## config.mk

```make
export PLATFORM = asap7
export DESIGN_NAME = ccmult_stream
export DESIGN_NICKNAME = d
export VERILOG_FILES = /design/src/rtl/ccmult_stream.sv
export SDC_FILE = /design/constraint.sdc
export NUM_CORES = 2
export LEC_CHECK = 0
export BUFFER_PORTS_ARGS = -buffer_cell BUFx2_ASAP7_75t_R
export CAP_MARGIN = 30
export CORE_ASPECT_RATIO = 0.6
export CORE_MARGIN = 1
export CORE_UTILIZATION = 64
export CORNER = WC
export DETAILED_ROUTE_END_ITERATION = 12
export GPL_TIMING_DRIVEN = 0
export MAX_ROUTING_LAYER = M5
export PLACE_DENSITY = 0.84
export SYNTH_ARGS = -nofsm -noshare
export SYNTH_HDL_FRONTEND = slang
export SYNTH_SLANG_ARGS = --single-unit
```

## constraint.sdc

```tcl
# times in ps, capacitances in fF
create_clock -name clk -period 6000 [get_ports clk]
set_input_delay 600 -clock clk [delete_from_list [all_inputs] [get_ports clk]]
set_output_delay 600 -clock clk [all_outputs]
set_load 2 [all_outputs]
```

## src/rtl/ccmult_stream.sv

```systemverilog
// rtl/ccmult_stream.sv - 4-stage streaming complex multiplier a*b / a*conj(b) with valid/ready backpressure
// Optional output saturation: define CCMULT_SAT_EN (otherwise two's-complement wrap, ovf tied 0).
module ccmult_stream #(
    parameter int DATA_W = 16,
    parameter int FRAC_W = 8
) (
    input  logic                     clk,
    input  logic                     rst_n,
    input  logic                     in_valid,
    output logic                     in_ready,
    input  logic signed [DATA_W-1:0] ar,
    input  logic signed [DATA_W-1:0] ai,
    input  logic signed [DATA_W-1:0] br,
    input  logic signed [DATA_W-1:0] bi,
    input  logic                     conj_b,
    output logic                     out_valid,
    input  logic                     out_ready,
    output logic signed [DATA_W-1:0] pr,
    output logic signed [DATA_W-1:0] pi,
    output logic                     ovf
);
    localparam int PW = 2 * DATA_W + 1;
    localparam int SW = 2 * DATA_W + 2;
    localparam logic signed [SW-1:0] HALF = {{(SW-1){1'b0}}, 1'b1} << (FRAC_W - 1);

    logic                     w_adv;
    logic signed [DATA_W:0]   w_bi_ext;
    logic signed [DATA_W:0]   w_bi_c;
    logic signed [PW-1:0]     w_p_rr, w_p_ii, w_p_ri, w_p_ir;
    logic signed [SW-1:0]     w_re_rnd, w_im_rnd;
    logic signed [DATA_W-1:0] w_pr_n, w_pi_n;
    logic                     w_ovf_n;

    logic                     r_v1, r_v2, r_v3;
    logic signed [PW-1:0]     r_p_rr, r_p_ii, r_p_ri, r_p_ir;
    logic signed [SW-1:0]     r_re, r_im;
    logic signed [SW-1:0]     r_sc_re, r_sc_im;

    // The whole pipeline moves as one; a stalled output freezes every stage, bubbles included.
    assign w_adv    = !out_valid || out_ready;
    assign in_ready = w_adv;

    // One extra bit so that negating the most negative bi cannot wrap.
    assign w_bi_ext = {bi[DATA_W-1], bi};
    assign w_bi_c   = conj_b ? -w_bi_ext : w_bi_ext;

    assign w_p_rr = ar * br;
    assign w_p_ii = ai * w_bi_c;
    assign w_p_ri = ar * w_bi_c;
    assign w_p_ir = ai * br;

    assign w_re_rnd = r_re + HALF;
    assign w_im_rnd = r_im + HALF;

`ifdef CCMULT_SAT_EN
    localparam logic signed [DATA_W-1:0] MAXV = {1'b0, {(DATA_W-1){1'b1}}};
    localparam logic signed [DATA_W-1:0] MINV = {1'b1, {(DATA_W-1){1'b0}}};
    logic w_re_fit, w_im_fit;

    // A value fits when every bit from the result sign upwards agrees.
    assign w_re_fit = (&r_sc_re[SW-1:DATA_W-1]) || !(|r_sc_re[SW-1:DATA_W-1]);
    assign w_im_fit = (&r_sc_im[SW-1:DATA_W-1]) || !(|r_sc_im[SW-1:DATA_W-1]);
    assign w_pr_n   = w_re_fit ? r_sc_re[DATA_W-1:0] : (r_sc_re[SW-1] ? MINV : MAXV);
    assign w_pi_n   = w_im_fit ? r_sc_im[DATA_W-1:0] : (r_sc_im[SW-1] ? MINV : MAXV);
    assign w_ovf_n  = !w_re_fit || !w_im_fit;
`else
    logic w_unused_hi;

    assign w_unused_hi = ^{r_sc_re[SW-1:DATA_W], r_sc_im[SW-1:DATA_W]};
    assign w_pr_n      = r_sc_re[DATA_W-1:0];
    assign w_pi_n      = r_sc_im[DATA_W-1:0];
    assign w_ovf_n     = 1'b0;
`endif

    always_ff @(posedge clk or negedge rst_n) begin
        if (!rst_n) begin
            r_v1      <= 1'b0;
            r_v2      <= 1'b0;
            r_v3      <= 1'b0;
            out_valid <= 1'b0;
            r_p_rr    <= '0;
            r_p_ii    <= '0;
            r_p_ri    <= '0;
            r_p_ir    <= '0;
            r_re      <= '0;
            r_im      <= '0;
            r_sc_re   <= '0;
            r_sc_im   <= '0;
            pr        <= '0;
            pi        <= '0;
            ovf       <= 1'b0;
        end else if (w_adv) begin
            r_v1      <= in_valid;
            r_p_rr    <= w_p_rr;
            r_p_ii    <= w_p_ii;
            r_p_ri    <= w_p_ri;
            r_p_ir    <= w_p_ir;

            r_v2      <= r_v1;
            r_re      <= {r_p_rr[PW-1], r_p_rr} - {r_p_ii[PW-1], r_p_ii};
            r_im      <= {r_p_ri[PW-1], r_p_ri} + {r_p_ir[PW-1], r_p_ir};

            r_v3      <= r_v2;
            r_sc_re   <= w_re_rnd >>> FRAC_W;
            r_sc_im   <= w_im_rnd >>> FRAC_W;

            out_valid <= r_v3;
            pr        <= w_pr_n;
            pi        <= w_pi_n;
            ovf       <= w_ovf_n;
        end
    end

endmodule

```

* Word-level counts from Yosys, hierarchy flattened
Index checks and enable logic that the tools add are counted.
** Word-level totals
- Register bits after elaboration :: 212
- Bits of input ports :: 69
- Output and inout bits :: 35
- Word-level logic and storage cells :: 26
** Operators by class
- Reduce and logical (&&, ||, !) cells :: 2
- Muxes and demuxes :: 1
- Multiply operators :: 4
- Add/subtract/negate cells :: 5
** Operators with widths (number)
- $add 24x9->24 const B :: 2
- $mul 16x16->24 :: 2
- $mul 16x17->24 :: 2
- $add 24x24->24 :: 1
- $sub 24x24->24 :: 1
- $mux 17 :: 1
- $neg 16->17 :: 1
- $logic_not 1->1 :: 1
- $logic_or 1x1->1 :: 1

* Depth between registers and ports, before layout
- Depth in word-level cells :: 3
- Mapped depth :: 38
- Gate-level depth less buffers :: 34

* Least setup slack after synthesis
No wires, ideal clock.
- Path type :: input to register
- From :: input port br[1]
- To :: register r_p_rr[23]
- Cell stages on the path :: 35
- Buffers on the path :: 4
- Data arrival time :: 2379.4 ps
- Data required time :: 5965.2 ps
- Setup time :: 34.8 ps
- Setup slack :: 3585.8 ps
- Cells stage by stage :: BUFx2 -> BUFx2 -> BUFx2 -> AND2x2 -> FAx1 -> INVx1 -> XNOR2x2 -> AND3x1 -> BUFx2 -> FAx1 -> INVx1 -> XNOR2x2 -> XNOR2x2 -> FAx1 -> OA211x2 -> AO32x1 -> OA221x2 -> OR4x1 -> AND3x1 -> MAJx2 -> MAJx2 -> MAJx2 -> MAJx2 -> MAJx2 -> MAJx2 -> FAx1 -> INVx1 -> FAx1 -> XNOR2x2 -> XNOR2x2 -> XNOR2x2 -> XNOR2x2 -> XNOR2x2 -> XNOR2x2 -> AO21x1
** On the way
- Word-level cells in the longest chain between the ends :: 1
** Ends and longest elaborated chain
- from (decl) :: RTL line 13 : input logic signed [DATA_W-1:0] br,
- $mul 16x16->24 :: RTL line 47 : assign w_p_rr = ar * br;
- to (signal assigned) :: RTL line 94 : r_p_rr <= w_p_rr;
- to (decl) :: RTL line 35 : logic signed [PW-1:0] r_p_rr, r_p_ii, r_p_ri, r_p_ir;
Every way passes these cells.
A chain may end at the register's enable or synchronous reset.

* Final worst setup path
- From :: input port ar[0]
- To :: register r_p_rr[23]
** On the way
- Word-level cells in the longest chain between the ends :: 1
** Ends and longest elaborated chain
- from (decl) :: RTL line 11 : input logic signed [DATA_W-1:0] ar,
- $mul 16x16->24 :: RTL line 47
Every way passes these cells.

==> impl_metrics.json <==
{
  "period_share_pct": 43.89,
  "hpwl_um": 13390,
  "die_x_um": 41.30,
  "clkTransAtPathRegs_ps": 26,
  "maxCapViolCount": 0,
  "path_max_fanout": 10,
  "final_util_pct": 67.39,
  "drive_gt1_share_pct": 40.41,
  "synthToLayoutAreaGrowth_pct": 4.804,
  "ant_nets": 0,
  "clk_latency_ps": 129,
  "syn-instance-count": 5158,
  "clock-sinks": 198,
  "synth_area_sq_um": 593.0,
  "wl_m4_um": 4192,
  "setup.worst_path.start": "ar[0]",
  "cp_slowest_cell": "FAx1",
  "port_buffers": 81,
  "tightestPinTransition_ps": 310.3,
  "fillers": 4581,
  "hold_class": "reg2reg",
  "post-route-drc-count": 0,
  "io_pins": 104,
  "cts_setup_buffers": 0,
  "grt_pass1_wl_um": 23390,
  "grt_max_degree": 74,
  "wl_per_cell_um": 2.783,
  "worstSetupEndpointType": "flip-flop",
  "worstPathRequired_ps": 6094,
  "grt_pass1_vias": 39850,
  "start_util_pct": 64.30,
  "highest_layer": "M5",
  "critPathMaxStageDelay_ps": 166,
  "synthArstFlopShare_pct": 100.0,
  "r2r_slack_ps": 4811,
  "synthTopCellsByCount": "INVx1, AND2x2, FAx1",
  "core-area_sq_um": 922.2,
  "reg2reg_from": "r_p_rr[1]$_DFFE_PN0P_",
  "yosysTopAreaCell": "FAx1",
  "synth_warnings": 1,
  "rsz0062_at_grt": "no",
  "period_minus_slack_ps": 2634,
  "skew_ps": 11.22,
  "synth_area_leaders": "FAx1, AND2x2, DFFASRHQNx1, XNOR2x2, INVx1",
  "crit_type": "in2reg",
  "finalSetupViolations": 0,
  "viasPerCell": 7.627,
  "synth_top_area_share_pct": 24.41,
  "seqCellArea_sq_um": 75.06,
  "antenna_cells": 0,
  "worst_slack_ps": 3366,
  "ys_ff_latch": 198,
  "multi_input_area_sq_um": 443.1,
  "gp_congestion": 0.8080,
  "num_vias": 43390,
  "cts_resized": 0,
  "relSlewSlack_pct": 3.021,
  "fin_nets": 6243,
  "r2r_cells": 25,
  "yosysMostFrequentCell": "INVx1",
  "syn_avg_cell_area_sq_um": 0.1150,
  "r2r-end": "r_re[23]$_DFFE_PN0P_",
  "cts_buffers": 25,
  "hold_viol_final": 0,
  "tns_ps": 0,
  "clockRootBuffer": "BUFx8",
  "grt_usage_pct": 23.80,
  "firstDrtPassIters": 6,
  "clock.fmax_ghz": 0.3797,
  "wl_m3_um": 6680,
  "slew_violations": 0,
  "status": "finished clean",
  "yosysUniqueCellTypes": 48,
  "drt_wl_total_um": 15830,
  "clockBufferDepth": 3,
  "holdBufCountCts": 0,
  "cts_tree": "done",
  "grt_overflow": 0,
  "synth_ff_type": "DFFASRHQNx1",
  "wl_m2_um": 4326,
  "dieArea_sq_um": 1056,
  "dieHeight_um": 25.58,
  "critPathArrivalTime_ps": 2728,
  "whs_ps": 79.83,
  "rows": 87,
  "drt_iter0_markers": 1238,
  "htreeDepth": 4,
  "cp-start-kind": "input pin",
  "preCtsSetupSlack_ps": 3289,
  "seq_area_frac_synth_pct": 12.66,
  "cp-endpoint": "r_p_rr[23]$_DFFE_PN0P_"
}
cell type report:
class / instances / area share, %
tie: 199 / 1.401
buffer: 306 / 3.611
timing repair buffer: 83 / 1.107
clock inverter: 2 / 0.02581
tap: 218 / 1.023
multi-input combinational: 3458 / 71.31
clock buffer: 31 / 1.042
inverter: 1194 / 8.406
sequential: 198 / 12.08
worst max-delay path, delay by kind of cell:
kind / cells / cell delay (ps)
compound gates: 4 / 237
xor+xnor: 7 / 394
fa+ha+maj: 12 / 834
buf+inv: 8 / 430
simple gates: 4 / 215
cell usage in the layout (no fill, tap or decap), types with 6 or more instances in the layout:
master,count
OA22x2,7
AND2x2,886
DFFASRHQNx1,198
FAx1,709
OAI21x1,38
OA21x2,128
XOR2x2,179
XNOR2x2,361
BUFx2,383
AND4x1,18
BUFx8,19
AO32x1,10
NOR2x1,189
OR5x1,6
MAJx2,128
AOI21x1,55
NAND2x1,224
TIEHIx1,198
OA211x2,29
AO221x1,13
OR3x1,64
XNOR2x1,10
AO22x1,10
OR4x1,18
BUFx16f,8
OR2x2,47
AND3x1,124
AO21x1,160
INVx1,1193
sequential cells by signal, summed over array words and instances, names as in the netlist:
name	count
out_valid	1
pi	16
pr	16
r_im	17
r_p_ii	24
r_p_ir	24
r_p_ri	24
r_p_rr	24
r_re	17
r_sc_im	16
r_sc_re	16
r_v1	1
r_v2	1
r_v3	1
per-layer routing:
layer	track usage (%)	vias to the layer above
M5	4.047	0
M2	41.08	24000
M1	-	14030
M3	31.92	4814
M7	-	-
M6	-	0
M4	13.95	552
worst min path at each step:
stage,startpoint,endpoint,slack [ps],cells past startpoint
4_1_cts,r_v3$_DFFE_PN0P_,out_valid$_DFFE_PN0P_,81,1
6_report,r_v3$_DFFE_PN0P_,out_valid$_DFFE_PN0P_,80,1
2_1_floorplan,r_v3$_DFFE_PN0P_,out_valid$_DFFE_PN0P_,77,1
5_1_grt,r_v3$_DFFE_PN0P_,out_valid$_DFFE_PN0P_,84,1
3_3_place_gp,r_v3$_DFFE_PN0P_,out_valid$_DFFE_PN0P_,79,1
3_5_place_dp,r_v3$_DFFE_PN0P_,out_valid$_DFFE_PN0P_,80,1
through the flow:
step	instances	cell area, sq um
3_5_place_dp	5656	614.8
4_1_cts	5689	621.5
3_3_place_gp	5654	613.8
2_1_floorplan	5355	601.6
6_report	5689	621.5
5_1_grt	5689	621.5
kinds of logic (layout without fill, tap and decap cells):
kind of cell	Yosys count	after routing	synth area share, %
other	2	199	0.01475
adder cells (fa/ha/maj)	837	837	27.24
buffers and inverters	1500	1616	12.59
AO/OA/AOI/OAI	481	481	8.857
AND/OR/NAND/NOR	1590	1590	23.74
flip-flops	198	198	12.66
XOR/XNOR	550	550	14.90
Power is left out: the tool's default activity adds up to more than one toggle a clock period on the data nets, which glitch-free logic cannot reach.
